**src/rtl/ctrl_pkg.sv**
```systemverilog
// ctrl_pkg: shared definitions for the multi-cycle RV32I sequencer.
//   - state_t   : 4-bit FSM state encoding (also exported on the debug port)
//   - OP_*      : RV32I major opcodes recognised by DECODE
//   - ALU_*, SRCA_*, SRCB_*, M2R_* : datapath mux / ALU control encodings
//   - ctrl_t    : bundle of every control output driven by the sequencer
package ctrl_pkg;

  typedef enum logic [3:0] {
    S_FETCH    = 4'd0,
    S_DECODE   = 4'd1,
    S_EXEC_R   = 4'd2,
    S_EXEC_I   = 4'd3,
    S_MEM_ADDR = 4'd4,
    S_MEM_RD   = 4'd5,
    S_MEM_WR   = 4'd6,
    S_WB_ALU   = 4'd7,
    S_WB_MEM   = 4'd8,
    S_BRANCH   = 4'd9,
    S_JAL      = 4'd10,
    S_JALR     = 4'd11,
    S_FAULT    = 4'd12
  } state_t;

  localparam logic [6:0] OP_R     = 7'b0110011;
  localparam logic [6:0] OP_I     = 7'b0010011;
  localparam logic [6:0] OP_LOAD  = 7'b0000011;
  localparam logic [6:0] OP_STORE = 7'b0100011;
  localparam logic [6:0] OP_BR    = 7'b1100011;
  localparam logic [6:0] OP_JAL   = 7'b1101111;
  localparam logic [6:0] OP_JALR  = 7'b1100111;

  localparam logic [1:0] ALU_ADD   = 2'b00;
  localparam logic [1:0] ALU_SUB   = 2'b01;
  localparam logic [1:0] ALU_FUNCT = 2'b10;

  localparam logic [1:0] SRCA_PC    = 2'b00;
  localparam logic [1:0] SRCA_RS1   = 2'b01;
  localparam logic [1:0] SRCA_OLDPC = 2'b10;

  localparam logic [1:0] SRCB_RS2  = 2'b00;
  localparam logic [1:0] SRCB_FOUR = 2'b01;
  localparam logic [1:0] SRCB_IMM  = 2'b10;

  localparam logic [1:0] M2R_ALUOUT = 2'b00;
  localparam logic [1:0] M2R_MDR    = 2'b01;
  localparam logic [1:0] M2R_PC4    = 2'b10;

  typedef struct packed {
    logic       pc_write;
    logic       ir_write;
    logic       mem_read;
    logic       mem_write;
    logic       reg_write;
    logic [1:0] alu_src_a;
    logic [1:0] alu_src_b;
    logic [1:0] aluop;
    logic [1:0] mem_to_reg;
    logic       pc_src;
    logic       fault;
  } ctrl_t;

endpackage

```
**src/rtl/multicycle_ctrl_if.sv**
```systemverilog
// multicycle_ctrl_if: sequencer <-> datapath signal bundle.
//   master (sequencer): in  opcode[7], br_taken, mem_ready
//                       out pc_write, ir_write, mem_read, mem_write, reg_write,
//                           alu_src_a[2], alu_src_b[2], aluop[2], mem_to_reg[2],
//                           pc_src, fault, state[4]
//   slave  (datapath/memory side): the mirror image.
interface multicycle_ctrl_if;
  logic [6:0] opcode;
  logic       br_taken;
  logic       mem_ready;
  logic       pc_write;
  logic       ir_write;
  logic       mem_read;
  logic       mem_write;
  logic       reg_write;
  logic [1:0] alu_src_a;
  logic [1:0] alu_src_b;
  logic [1:0] aluop;
  logic [1:0] mem_to_reg;
  logic       pc_src;
  logic       fault;
  logic [3:0] state;

  modport master (
    input  opcode, br_taken, mem_ready,
    output pc_write, ir_write, mem_read, mem_write, reg_write,
           alu_src_a, alu_src_b, aluop, mem_to_reg, pc_src, fault, state
  );

  modport slave (
    output opcode, br_taken, mem_ready,
    input  pc_write, ir_write, mem_read, mem_write, reg_write,
           alu_src_a, alu_src_b, aluop, mem_to_reg, pc_src, fault, state
  );
endinterface

```
**src/rtl/mem_wait_timer.sv**
```systemverilog
// mem_wait_timer: 8-bit memory wait counter.
//   clk, rst_n : clock, asynchronous active-low reset
//   clear      : zero the count (asserted on every state change)
//   tick       : a memory state is waiting this cycle (mem_ready low)
//   expired    : this wait cycle is the TIMEOUT_CYCLES-th in a row
module mem_wait_timer #(
  parameter int unsigned TIMEOUT_CYCLES = 255
) (
  input  logic clk,
  input  logic rst_n,
  input  logic clear,
  input  logic tick,
  output logic expired
);

  logic [7:0] count;

  always_ff @(posedge clk or negedge rst_n) begin
    if (!rst_n) begin
      count <= 8'd0;
    end else if (clear) begin
      count <= 8'd0;
    end else if (tick) begin
      count <= count + 8'd1;
    end
  end

  // count holds the waits already seen, so the current one is the last allowed
  assign expired = tick && (count == 8'(TIMEOUT_CYCLES - 1));

endmodule

```
**src/rtl/multicycle_ctrl.sv**
```systemverilog
// multicycle_ctrl: multi-cycle sequencer for the RV32I datapath.
//   clk   : rising-edge clock
//   rst_n : asynchronous active-low reset
//   bus   : multicycle_ctrl_if.master (opcode/br_taken/mem_ready in,
//           mux selects, write enables, fault and debug state out)
// Build option: define CTRL_TIMEOUT_EN to fault after TIMEOUT_CYCLES
// consecutive memory wait cycles; otherwise memory states wait forever.
module multicycle_ctrl
  import ctrl_pkg::*;
#(
  parameter int unsigned TIMEOUT_CYCLES = 255
) (
  input  logic        clk,
  input  logic        rst_n,
  multicycle_ctrl_if.master bus
);

  state_t state_q, state_d;
  ctrl_t  ctrl, ctrl_o;
  logic   run;
  logic   expired;

  // run is low during reset and until the first edge after release, which
  // blanks every output and freezes the FSM in FETCH for that window
  always_ff @(posedge clk or negedge rst_n) begin
    if (!rst_n) begin
      run     <= 1'b0;
      state_q <= S_FETCH;
    end else begin
      run <= 1'b1;
      if (run) state_q <= state_d;
    end
  end

  always_comb begin
    ctrl    = '0;
    state_d = state_q;
    case (state_q)
      S_FETCH: begin
        ctrl.mem_read  = 1'b1;
        ctrl.alu_src_a = SRCA_PC;
        ctrl.alu_src_b = SRCB_FOUR;
        ctrl.aluop     = ALU_ADD;
        ctrl.ir_write  = bus.mem_ready;
        ctrl.pc_write  = bus.mem_ready;
        if (bus.mem_ready) state_d = S_DECODE;
        else if (expired)  state_d = S_FAULT;
      end
      S_DECODE: begin
        ctrl.alu_src_a = SRCA_OLDPC;
        ctrl.alu_src_b = SRCB_IMM;
        ctrl.aluop     = ALU_ADD;
        case (bus.opcode)
          OP_R:              state_d = S_EXEC_R;
          OP_I:              state_d = S_EXEC_I;
          OP_LOAD, OP_STORE: state_d = S_MEM_ADDR;
          OP_BR:             state_d = S_BRANCH;
          OP_JAL:            state_d = S_JAL;
          OP_JALR:           state_d = S_JALR;
          default:           state_d = S_FAULT;
        endcase
      end
      S_EXEC_R: begin
        ctrl.alu_src_a = SRCA_RS1;
        ctrl.alu_src_b = SRCB_RS2;
        ctrl.aluop     = ALU_FUNCT;
        state_d        = S_WB_ALU;
      end
      S_EXEC_I: begin
        ctrl.alu_src_a = SRCA_RS1;
        ctrl.alu_src_b = SRCB_IMM;
        ctrl.aluop     = ALU_FUNCT;
        state_d        = S_WB_ALU;
      end
      S_WB_ALU: begin
        ctrl.reg_write  = 1'b1;
        ctrl.mem_to_reg = M2R_ALUOUT;
        state_d         = S_FETCH;
      end
      S_MEM_ADDR: begin
        ctrl.alu_src_a = SRCA_RS1;
        ctrl.alu_src_b = SRCB_IMM;
        ctrl.aluop     = ALU_ADD;
        state_d        = (bus.opcode == OP_STORE) ? S_MEM_WR : S_MEM_RD;
      end
      S_MEM_RD: begin
        ctrl.mem_read = 1'b1;
        if (bus.mem_ready) state_d = S_WB_MEM;
        else if (expired)  state_d = S_FAULT;
      end
      S_WB_MEM: begin
        ctrl.reg_write  = 1'b1;
        ctrl.mem_to_reg = M2R_MDR;
        state_d         = S_FETCH;
      end
      S_MEM_WR: begin
        ctrl.mem_write = 1'b1;
        if (bus.mem_ready) state_d = S_FETCH;
        else if (expired)  state_d = S_FAULT;
      end
      S_BRANCH: begin
        ctrl.alu_src_a = SRCA_RS1;
        ctrl.alu_src_b = SRCB_RS2;
        ctrl.aluop     = ALU_SUB;
        ctrl.pc_src    = 1'b1;
        ctrl.pc_write  = bus.br_taken;
        state_d        = S_FETCH;
      end
      S_JAL: begin
        ctrl.reg_write  = 1'b1;
        ctrl.mem_to_reg = M2R_PC4;
        ctrl.pc_src     = 1'b1;
        ctrl.pc_write   = 1'b1;
        state_d         = S_FETCH;
      end
      S_JALR: begin
        ctrl.alu_src_a  = SRCA_RS1;
        ctrl.alu_src_b  = SRCB_IMM;
        ctrl.aluop      = ALU_ADD;
        ctrl.pc_write   = 1'b1;
        ctrl.reg_write  = 1'b1;
        ctrl.mem_to_reg = M2R_PC4;
        state_d         = S_FETCH;
      end
      S_FAULT: begin
        ctrl.fault = 1'b1;
      end
      default: begin
        state_d = S_FAULT;
      end
    endcase
  end

`ifdef CTRL_TIMEOUT_EN
  logic tick, clear;

  assign tick  = run && !bus.mem_ready &&
                 (state_q == S_FETCH || state_q == S_MEM_RD || state_q == S_MEM_WR);
  // any state change is an entry into a new state, so clearing on change
  // restarts the count for every memory access
  assign clear = !run || (state_d != state_q);

  mem_wait_timer #(
    .TIMEOUT_CYCLES(TIMEOUT_CYCLES)
  ) u_timer (
    .clk    (clk),
    .rst_n  (rst_n),
    .clear  (clear),
    .tick   (tick),
    .expired(expired)
  );
`else
  logic [7:0] unused_timeout;
  assign unused_timeout = 8'(TIMEOUT_CYCLES);
  assign expired        = 1'b0;
`endif

  assign ctrl_o = run ? ctrl : '0;

  assign bus.pc_write   = ctrl_o.pc_write;
  assign bus.ir_write   = ctrl_o.ir_write;
  assign bus.mem_read   = ctrl_o.mem_read;
  assign bus.mem_write  = ctrl_o.mem_write;
  assign bus.reg_write  = ctrl_o.reg_write;
  assign bus.alu_src_a  = ctrl_o.alu_src_a;
  assign bus.alu_src_b  = ctrl_o.alu_src_b;
  assign bus.aluop      = ctrl_o.aluop;
  assign bus.mem_to_reg = ctrl_o.mem_to_reg;
  assign bus.pc_src     = ctrl_o.pc_src;
  assign bus.fault      = ctrl_o.fault;
  assign bus.state      = state_q;

endmodule

```
**src/flat_wrapper.sv**
```systemverilog
// flat-port wrapper written by rule: the top's interface ports become plain ports
module multicycle_ctrl_flat import ctrl_pkg::*;
#(
  parameter int unsigned TIMEOUT_CYCLES = 255
)
  (clk, rst_n, bus_opcode, bus_br_taken, bus_mem_ready, bus_pc_write, bus_ir_write, bus_mem_read, bus_mem_write, bus_reg_write, bus_alu_src_a, bus_alu_src_b, bus_aluop, bus_mem_to_reg, bus_pc_src, bus_fault, bus_state);
  multicycle_ctrl_if bus_i ();
  input  logic clk;
  input  logic rst_n;
  input wire logic [$bits(bus_i.opcode)-1:0] bus_opcode;
  input wire logic [$bits(bus_i.br_taken)-1:0] bus_br_taken;
  input wire logic [$bits(bus_i.mem_ready)-1:0] bus_mem_ready;
  output wire logic [$bits(bus_i.pc_write)-1:0] bus_pc_write;
  output wire logic [$bits(bus_i.ir_write)-1:0] bus_ir_write;
  output wire logic [$bits(bus_i.mem_read)-1:0] bus_mem_read;
  output wire logic [$bits(bus_i.mem_write)-1:0] bus_mem_write;
  output wire logic [$bits(bus_i.reg_write)-1:0] bus_reg_write;
  output wire logic [$bits(bus_i.alu_src_a)-1:0] bus_alu_src_a;
  output wire logic [$bits(bus_i.alu_src_b)-1:0] bus_alu_src_b;
  output wire logic [$bits(bus_i.aluop)-1:0] bus_aluop;
  output wire logic [$bits(bus_i.mem_to_reg)-1:0] bus_mem_to_reg;
  output wire logic [$bits(bus_i.pc_src)-1:0] bus_pc_src;
  output wire logic [$bits(bus_i.fault)-1:0] bus_fault;
  output wire logic [$bits(bus_i.state)-1:0] bus_state;
  assign bus_i.opcode = bus_opcode;
  assign bus_i.br_taken = bus_br_taken;
  assign bus_i.mem_ready = bus_mem_ready;
  assign bus_pc_write = bus_i.pc_write;
  assign bus_ir_write = bus_i.ir_write;
  assign bus_mem_read = bus_i.mem_read;
  assign bus_mem_write = bus_i.mem_write;
  assign bus_reg_write = bus_i.reg_write;
  assign bus_alu_src_a = bus_i.alu_src_a;
  assign bus_alu_src_b = bus_i.alu_src_b;
  assign bus_aluop = bus_i.aluop;
  assign bus_mem_to_reg = bus_i.mem_to_reg;
  assign bus_pc_src = bus_i.pc_src;
  assign bus_fault = bus_i.fault;
  assign bus_state = bus_i.state;
  multicycle_ctrl #(.TIMEOUT_CYCLES(TIMEOUT_CYCLES)) u_core (.clk(clk), .rst_n(rst_n), .bus(bus_i));
endmodule
```
**config.mk**
```make
export PLATFORM = ihp-sg13g2
export DESIGN_NAME = multicycle_ctrl_flat
export DESIGN_NICKNAME = d
export VERILOG_FILES = /design/src/rtl/ctrl_pkg.sv /design/src/rtl/multicycle_ctrl_if.sv /design/src/rtl/mem_wait_timer.sv /design/src/rtl/multicycle_ctrl.sv /design/src/flat_wrapper.sv
export SDC_FILE = /design/constraint.sdc
export NUM_CORES = 1
export LEC_CHECK = 0
export ABC_AREA = 0
export BUFFER_PORTS_ARGS = -buffer_cell sg13g2_buf_2
export CORE_AREA = 18 18 81 84
export DETAILED_ROUTE_END_ITERATION = 6
export DIE_AREA = 0 0 99 102
export SETUP_SLACK_MARGIN = 0.2
export SLEW_MARGIN = 5
export SYNTH_ARGS = -nofsm -noshare
export SYNTH_HDL_FRONTEND = slang
export SYNTH_SLANG_ARGS = --single-unit
```
**constraint.sdc**
```tcl
create_clock -name clk -period 1.15 [get_ports clk]
set_input_delay 0.23 -clock clk [delete_from_list [all_inputs] [get_ports clk]]
set_output_delay 0.23 -clock clk [all_outputs]
set_load 0.005 [all_outputs]
```
==> flow_summary.json, run 1 <==
{
  "total_power_mw": 1.82,
  "required_ns": 0.92,
  "gp_congestion": 0.554,
  "synth.avg_cell_area_sq_um": 11.9,
  "min_path_type": "primary input to asynchronous set/reset pin",
  "status": "finished, final reports clean",
  "synth-seq-cells": 5,
  "wl_metal3_um": 1420,
  "path_max_fanout": 5,
  "setup_viol": 0,
  "fp.dieH_um": 102,
  "firstDrtPassIters": 4,
  "initial_core_util": 0.290,
  "rsz0062_at_grt": "yes",
  "cts_tree": "done",
  "cts-htree-levels": 1,
  "fin_setup_tns_ns": 0,
  "drv_fanout": 0,
  "core_sq_um": 4010,
  "pre_cts_slack_ns": 0.0678,
  "crit_start": "u_core.bus.state[3]$_DFFE_PN0P_",
  "drtIter0Drc": 94,
  "slew_headroom": 0.935,
  "worstPathArrival_ns": 0.89,
  "max_freq_ghz": 0.895,
  "fin_util": 0.465,
  "dieArea_sq_um": 10100,
  "antenna_found_initial": 0,
  "cts_buffer_depth": 2,
  "r2r_end": "u_core.bus.state[1]$_DFFE_PN0P_",
  "crit_end": "bus_mem_to_reg[0]",
  "antenna_cells": 0,
  "fill_cells": 250,
  "layout_commonest_cell": "buf_2",
  "grt_pass1_vias": 826,
  "finalHoldViolCount": 0,
  "io_buffers": 29,
  "fin_worst_skew_ns": 0.00337,
  "metal2_length_um": 2160,
  "grt_max_degree": 9,
  "start_kind": "register",
  "period_minus_slack_ns": 1.12,
  "report.final.slew_viol_count": 0,
  "instances_no_fill": 164,
  "pin_count": 30,
  "leakage_nw": 147,
  "crit_type": "register to primary output",
  "syn_to_final_growth_pct": 60.4,
  "reg2reg_from": "u_core.bus.state[1]$_DFFE_PN0P_",
  "ys_seq_area_frac": 0.211,
  "synth_area_sq_um": 1160,
  "drc": 0,
  "powerDensity_nw_per_um2": 978,
  "num_rows": 17,
  "holdWs_ns": 0.296,
  "cts_sinks": 5,
  "via_per_inst": 5.54,
  "grt_pass1_wl_um": 5210,
  "detail-route-antenna-nets": 0,
  "cts_buffers": 3,
  "post-place-cells": 132,
  "yosys_warnings": 1,
  "routed_wl_um": 3670,
  "routedWlPerCell_um": 22.4,
  "grt-ovfl-total": 0,
  "max-cap-violations": 0,
  "r2r_slack_ns": 0.08,
  "vias": 908,
  "final_cell_mix": "buf_2 (37), buf_1 (25), o21ai_1 (9)",
  "dr_wl_metal4_um": 80,
  "timing.final.ws_setup_ns": 0.0324,
  "final_area_sq_um": 1870,
  "root_buffer": "buf_2",
  "fin_crit_sh": 0.972,
  "syn_inst": 98,
  "dpl.hpwl_um": 2440,
  "rr_worst_depth": 7,
  "grtUsageTotal": 0.0459,
  "die_w_um": 99,
  "drive_gt1_frac": 0.488,
  "insertion_delay_ns": 0.14,
  "taps": 0,
  "synth_nets": 109,
  "placed_cell_area_sq_um": 1410,
  "tightest_slew_ns": 0.163,
  "clk_pin_slew_worst_paths_ns": 0.04,
  "crit_path_end_kind": "primary output",
  "finalNetCount": 176,
  "yosysUniqueCellTypes": 34,
  "irDropWorstVdd_uv": 3490
}
worst max-delay path, stage by stage (launching register included):
cell and delay [ns]:
dfrbpq_2 0.22, buf_1 0.09, nand2_2 0.05, nand2b_2 0.17, nor3_2 0.11, buf_2 0.10
worst min path at each step:
stage                                     from                               to  slack [ns]  cells past startpoint
2_1_floorplan                            rst_n  u_core.bus.state[0]$_DFFE_PN0P_        0.33                      0
6_report                                 rst_n  u_core.bus.state[1]$_DFFE_PN0P_        0.30                      1
3_3_place_gp   u_core.bus.state[0]$_DFFE_PN0P_  u_core.bus.state[0]$_DFFE_PN0P_        0.35                      2
4_1_cts                                  rst_n  u_core.bus.state[0]$_DFFE_PN0P_        0.30                      1
3_5_place_dp   u_core.bus.state[0]$_DFFE_PN0P_  u_core.bus.state[0]$_DFFE_PN0P_        0.37                      2
5_1_grt                                  rst_n  u_core.bus.state[0]$_DFFE_PN0P_        0.29                      1
power by group:
part / switching (mW) / internal (mW)
combinational: 0.625 / 0.670
sequential: 0.0873 / 0.344
clock: 0.0435 / 0.0537
total: 0.756 / 1.07
layer usage:
layer | global-route usage | vias to the layer above | share of wire
Metal3 | 0.0624 | 15 | 0.39
Metal2 | 0.128 | 423 | 0.59
Metal4 | 0 | 0 | 0.022
Metal1 | - | 470 | -
Metal5 | 0 | - | 0
cell usage after synthesis, drive strengths merged:
library cell  count  area, sq um
or2               3         27.2
tiehi             1         7.26
and3              1         12.7
dfrbpq            5          245
nor2             14          105
inv               7         41.7
and2              5         47.2
nand2b            5         56.2
nor2b             3         30.8
a21oi             5         45.4
o21ai             9         81.6
nand3b            1         12.7
a22oi             3         32.5
nand3             2         18.1
and4              1         14.5
nand2            12         94.3
a21o              1         12.7
nand4             3         32.7
nor4              2         32.7
nor3              7         78.0
a221oi            2         29.0
xnor2             1         14.5
buf               5         90.7
sequential cells by signal, summed over array words and instances, names as in the netlist:
register / count
u_core.bus.state: 4
u_core.run: 1
layout make-up:
| class | count | area (sq um) | area share |
|---|---|---|---|
| inverter | 7 | 50.8 | 0.0272 |
| clock inverter | 1 | 5.44 | 0.00292 |
| tie | 1 | 7.26 | 0.00389 |
| clock buffer | 3 | 27.2 | 0.0146 |
| sequential | 5 | 254 | 0.136 |
| multi-input combinational | 80 | 860 | 0.461 |
| timing repair buffer | 67 | 660 | 0.354 |
repair_timing:
action / CTS / global route
pin swaps: 5 / 17
setup buffers: 13 / 15
endpoints found under the hold margin: 0 / 0
hold buffers: 0 / 0
gates resized for setup: 16 / 25
setup endpoints to repair: 19 / 19
cell families after synthesis:
kind of cell	share of synthesized area
buf+inv	0.114
other cells	0.00624
flops	0.211
compound gates	0.173
xor+xnor	0.0125
simple gates	0.484
(Power assumes the default switching activity.)
==> inputs of run 2 (changes only) <==
--- a/constraint.sdc
+++ b/constraint.sdc
@@ -3,2 +3,2 @@
 set_output_delay 0.23 -clock clk [all_outputs]
-set_load 0.005 [all_outputs]
+set_load 0.05 [all_outputs]
==> run 2 against run 1 <==
  * The flow now finishes with violations (setup timing)
  * Global-route usage is 0.48 points higher
  * Final cell count grew 4.9%
  * Maximum frequency fell by 4.2%
  * Critical path type unchanged
==> flow_summary.json, run 2 (synthesis results as in run 1) <==
{
  "pre_cts_slack_ns": 0.102,
  "slew_headroom": 0.944,
  "reg2reg_from": "u_core.bus.state[0]$_DFFE_PN0P_",
  "gp_congestion": 0.544,
  "seq_power_share": 0.181,
  "grtUsageTotal": 0.0507,
  "final_cell_mix": "buf_2 (28), buf_1 (28), buf_8 (21)",
  "required_ns": 0.92,
  "post-place-cells": 139,
  "grt_max_degree": 8,
  "status": "complete, but fails checks",
  "crit_start": "u_core.bus.state[0]$_DFFE_PN0P_",
  "cts_tree": "done",
  "report.final.slew_viol_count": 0,
  "leakage_nw": 134,
  "routed_wl_um": 3600,
  "pin_count": 30,
  "fp.dieH_um": 102,
  "finalNetCount": 184,
  "die_w_um": 99,
  "holdWs_ns": 0.296,
  "cts_sinks": 5,
  "cts-htree-levels": 1,
  "via_per_inst": 5.33,
  "vias": 917,
  "drive_gt1_frac": 0.517,
  "start_kind": "register",
  "finalHoldViolCount": 0,
  "insertion_delay_ns": 0.14,
  "fin_crit_sh": 1.01,
  "cts_buffer_depth": 2,
  "combPwrFrac": 0.779,
  "switchingPower_mw": 1.09,
  "io_buffers": 29,
  "dpl.hpwl_um": 2590,
  "detail-route-antenna-nets": 0,
  "worstPathArrival_ns": 0.94,
  "total_power_mw": 2.37,
  "path_max_fanout": 7,
  "use_metal3": 0.0643,
  "rsz0062_at_grt": "yes",
  "min_path_type": "primary input to asynchronous set/reset pin",
  "drc": 0,
  "num_rows": 17,
  "crit_path_end_kind": "primary output",
  "setup_viol": 5,
  "drtIter0Drc": 85,
  "use_metal4": 0,
  "violations": "setup timing",
  "timing.final.ws_setup_ns": -0.0171,
  "r2r_slack_ns": 0.06,
  "antenna_cells": 0,
  "grt_pass1_wl_um": 5780,
  "irDropWorstVdd_uv": 6220,
  "max-cap-violations": 0,
  "grt-ovfl-total": 0,
  "antenna_found_initial": 0,
  "cts_buffers": 3,
  "syn_to_final_growth_pct": 85.6,
  "grt-busiest-layer": "Metal2",
  "period_minus_slack_ns": 1.17,
  "initial_core_util": 0.290,
  "root_buffer": "buf_2",
  "p_clk_frac": 0.041,
  "core_sq_um": 4010,
  "instances_no_fill": 172,
  "routedWlPerCell_um": 20.9,
  "drv_fanout": 0,
  "dieArea_sq_um": 10100,
  "max_freq_ghz": 0.857,
  "fin_util": 0.538,
  "p_int_mw": 1.28,
  "fill_cells": 249,
  "fin_worst_skew_ns": 0.00409,
  "metal2_usage": 0.147,
  "crit_type": "register to primary output",
  "clk_pin_slew_worst_paths_ns": 0.04,
  "largest_reg_flops": 4,
  "tightest_slew_ns": 0.141,
  "taps": 0,
  "powerDensity_nw_per_um2": 1100,
  "grt_pass1_vias": 941,
  "swShare": 0.459,
  "firstDrtPassIters": 4
}
## run 2: timing repair
action / CTS / global route
hold buffers: 0 / 0
setup buffers: 25 / 4
pin swaps: 13 / 12
cloned: 0 / 0
gates resized for setup: 48 / 14
endpoints found under the setup margin: 19 / 20
## run 2: metrics by stage
stage	instance area [sq um]	setup TNS, ns
2_1_floorplan	1270	-1.19
3_3_place_gp	1530	0
3_5_place_dp	1530	0
4_1_cts	2050	0
5_1_grt	2160	-0.627
6_report	2160	-0.0409
## run 2: critical path: stages (launching register included)
cell	delay, ns
dfrbpq_2	0.22
buf_1	0.08
buf_2	0.08
buf_8	0.07
nand2b_2	0.13
nor3_2	0.10
buf_8	0.12
## run 2: cell type report
type,count,area [sq um],area share
tie cells,1,7.26,0.00336
clock inverters,1,5.44,0.00252
multi-input cells,80,873,0.404
flip-flops and latches,5,254,0.118
repair buffers,75,940,0.435
clock buffers,3,27.2,0.0126
inverters,7,52.6,0.0244
## run 2: worst paths after layout
check                                                       end  cells past startpoint
max in group asynchronous                  u_core.run$_DFF_PN0_                      1
worst min-delay path            u_core.bus.state[0]$_DFFE_PN0P_                      1
min in group clk                u_core.bus.state[0]$_DFFE_PN0P_                      4
worst max-delay path                              bus_mem_write                      6
worst max register to register  u_core.bus.state[1]$_DFFE_PN0P_                      9
worst min register to register  u_core.bus.state[0]$_DFFE_PN0P_                      3
## run 2: per-layer routing
| layer | vias to the layer above | wire length [um] |
|---|---|---|
| Metal1 | 484 | - |
| Metal2 | 401 | 2110 |
| Metal3 | 32 | 1320 |
| Metal4 | 0 | 166 |
| Metal5 | - | 0 |
## run 2: power by group through the flow
| stage | registers (mW) | clock network [mW] | logic (mW) |
|---|---|---|---|
| floorplan | 0.516 | 0 | 0.933 |
| global placement | 0.445 | 0 | 1.19 |
| detailed placement | 0.445 | 0 | 1.21 |
| CTS | 0.424 | 0.0976 | 1.67 |
| global route | 0.440 | 0.106 | 1.98 |
| finish | 0.428 | 0.0968 | 1.85 |
==> inputs of run 3 (changes only) <==
clock period = 1.1 ns   (was 1.15 ns; I/O delays follow)
==> run 3 against run 2 <==
  * The run still ends with setup timing unresolved
  * Core utilization about the same
  * Via count grew 0.98%
  * Sequential power is 6.1% higher
  * Clock power rose by 2.7%
  * Wire length fell by 3.3%
  * First-iteration DRC count decreased by 28%
  * Register-to-register slack worse by 0.08 ns
  * Critical path depth unchanged
  * Clock skew is 0.0023 ns lower
  * Global-route usage fell by 0.18 points
  * Non-clock buffer count up 3
  * Hold slack worse by 0.0096 ns
  * Critical path type unchanged
==> flow_summary.json, run 3 (synthesis results as in run 1) <==
{
  "min_path_type": "primary input to asynchronous set/reset pin",
  "fin_setup_tns_ns": -0.0960,
  "slew_headroom": 0.937,
  "firstDrtPassIters": 4,
  "routed_wl_um": 3480,
  "leakage_nw": 139,
  "cts_tree": "done",
  "setup_viol": 6,
  "drive_gt1_frac": 0.503,
  "path_max_fanout": 5,
  "cts_buffer_depth": 2,
  "cp_cell_sequence": "inv_8, nand2_2, nor4_2, and2_2, or2_2, buf_8",
  "drc": 0,
  "die_w_um": 99,
  "drtIter0Drc": 61,
  "report.final.slew_viol_count": 0,
  "p_int_mw": 1.32,
  "antenna_cells": 0,
  "grt_pass1_wl_um": 5640,
  "timing.final.ws_setup_ns": -0.0576,
  "placed_cell_area_sq_um": 1520,
  "taps": 0,
  "fp.dieH_um": 102,
  "switchingPower_mw": 1.12,
  "pin_count": 30,
  "worstPathArrival_ns": 0.94,
  "cts_sinks": 5,
  "period_minus_slack_ns": 1.16,
  "fin_worst_skew_ns": 0.00178,
  "final_cell_mix": "buf_1 (32), buf_2 (26), buf_8 (18)",
  "io_buffers": 29,
  "initial_core_util": 0.290,
  "grtUsageTotal": 0.0489,
  "gp_congestion": 0.548,
  "crit_type": "register to primary output",
  "routedWlPerCell_um": 19.9,
  "drv_fanout": 0,
  "crit_path_end_kind": "primary output",
  "cp_num_cells": 6,
  "rsz0062_at_grt": "yes",
  "final_area_sq_um": 2160,
  "cts-htree-levels": 1,
  "violations": "setup timing",
  "irDropWorstVdd_uv": 12800,
  "cp_slowest_stage_delay_ns": 0.24,
  "core_sq_um": 4010,
  "via_per_inst": 5.29,
  "critPathSlowestCell": "dfrbpq_2",
  "required_ns": 0.88,
  "p_clk_frac": 0.041,
  "seq_power_share": 0.186,
  "layout_commonest_cell": "buf_1",
  "status": "complete, but fails checks",
  "max-cap-violations": 0,
  "vias": 926,
  "start_kind": "register",
  "fin_crit_sh": 1.05,
  "grt-ovfl-total": 0,
  "max_freq_ghz": 0.864,
  "root_buffer": "buf_2",
  "detail-route-antenna-nets": 0,
  "tightest_slew_ns": 0.158,
  "finalHoldViolCount": 0,
  "dieArea_sq_um": 10100,
  "cts_buffers": 3,
  "antenna_found_initial": 0,
  "rr_worst_depth": 11,
  "swShare": 0.459,
  "grt_pass1_vias": 905,
  "grt_max_degree": 9,
  "crit_buf_inv": 2,
  "largest_reg_flops": 4,
  "dpl.hpwl_um": 2530,
  "insertion_delay_ns": 0.14,
  "pre_cts_slack_ns": 0.00659,
  "finalNetCount": 187,
  "clk_pin_slew_worst_paths_ns": 0.04,
  "num_rows": 17,
  "powerDensity_nw_per_um2": 1130,
  "combPwrFrac": 0.774,
  "syn_to_final_growth_pct": 85.5,
  "path_delay_family": "simple AND/OR/NAND/NOR gates"
}
==> run 3: path summary, 6_finish.rpt <==
path	startpoint	slack [ns]	endpoint
max	u_core.bus.state[3]$_DFFE_PN0P_	-0.06	bus_pc_write
min	rst_n	0.29	u_core.bus.state[0]$_DFFE_PN0P_
max reg2reg	u_core.bus.state[3]$_DFFE_PN0P_	-0.02	u_core.bus.state[3]$_DFFE_PN0P_
min reg2reg	u_core.bus.state[0]$_DFFE_PN0P_	0.36	u_core.bus.state[0]$_DFFE_PN0P_
max in group asynchronous	rst_n	0.79	u_core.run$_DFF_PN0_
min in group clk	bus_opcode[5]	0.35	u_core.bus.state[0]$_DFFE_PN0P_
==> run 3: area by class of cell <==
cell class              count  area (sq um)
fillers                   224          1850
flip-flops and latches      5           252
clock buffers               3          27.2
multi-input cells          80           869
tie cells                   1          7.26
clock inverters             1          5.44
inverters                   7          58.1
repair buffers             78           938
==> run 3: layer usage <==
layer / global-route usage / part of all wire / routed length (um)
Metal4: 0 / 0.024 / 85
Metal5: 0 / 0 / 0
Metal3: 0.0635 / 0.37 / 1300
Metal2: 0.140 / 0.60 / 2100
==> run 3: metrics by stage <==
| step | hold WS, ns | power, mW | cells | utilization |
|---|---|---|---|---|
| 2_1_floorplan | 0.317 | 1.51 | 98 | - |
| 3_3_place_gp | 0.365 | 1.74 | 136 | 0.380 |
| 3_5_place_dp | 0.369 | 1.75 | 136 | 0.380 |
| 4_1_cts | 0.285 | 2.29 | 169 | 0.506 |
| 5_1_grt | 0.276 | 2.60 | 175 | 0.538 |
| 6_report | 0.286 | 2.45 | 175 | 0.538 |
==> run 3: timing repair <==
action / 4_1_cts / 5_1_grt
hold buffers: 0 / 0
pin swaps: 17 / 10
endpoints found under the setup margin: 21 / 21
setup buffers: 29 / 6
resized for setup: 42 / 14
hold endpoints to repair: 0 / 0
==> run 3: power by group through the flow <==
stage	clock network (mW)	logic, mW	registers (mW)
final	0.0994	1.89	0.454
after global routing	0.113	2.02	0.462
after CTS	0.100	1.74	0.449
after detailed placement	0	1.28	0.469
after global placement	0	1.28	0.465
after floorplan	0	0.976	0.539
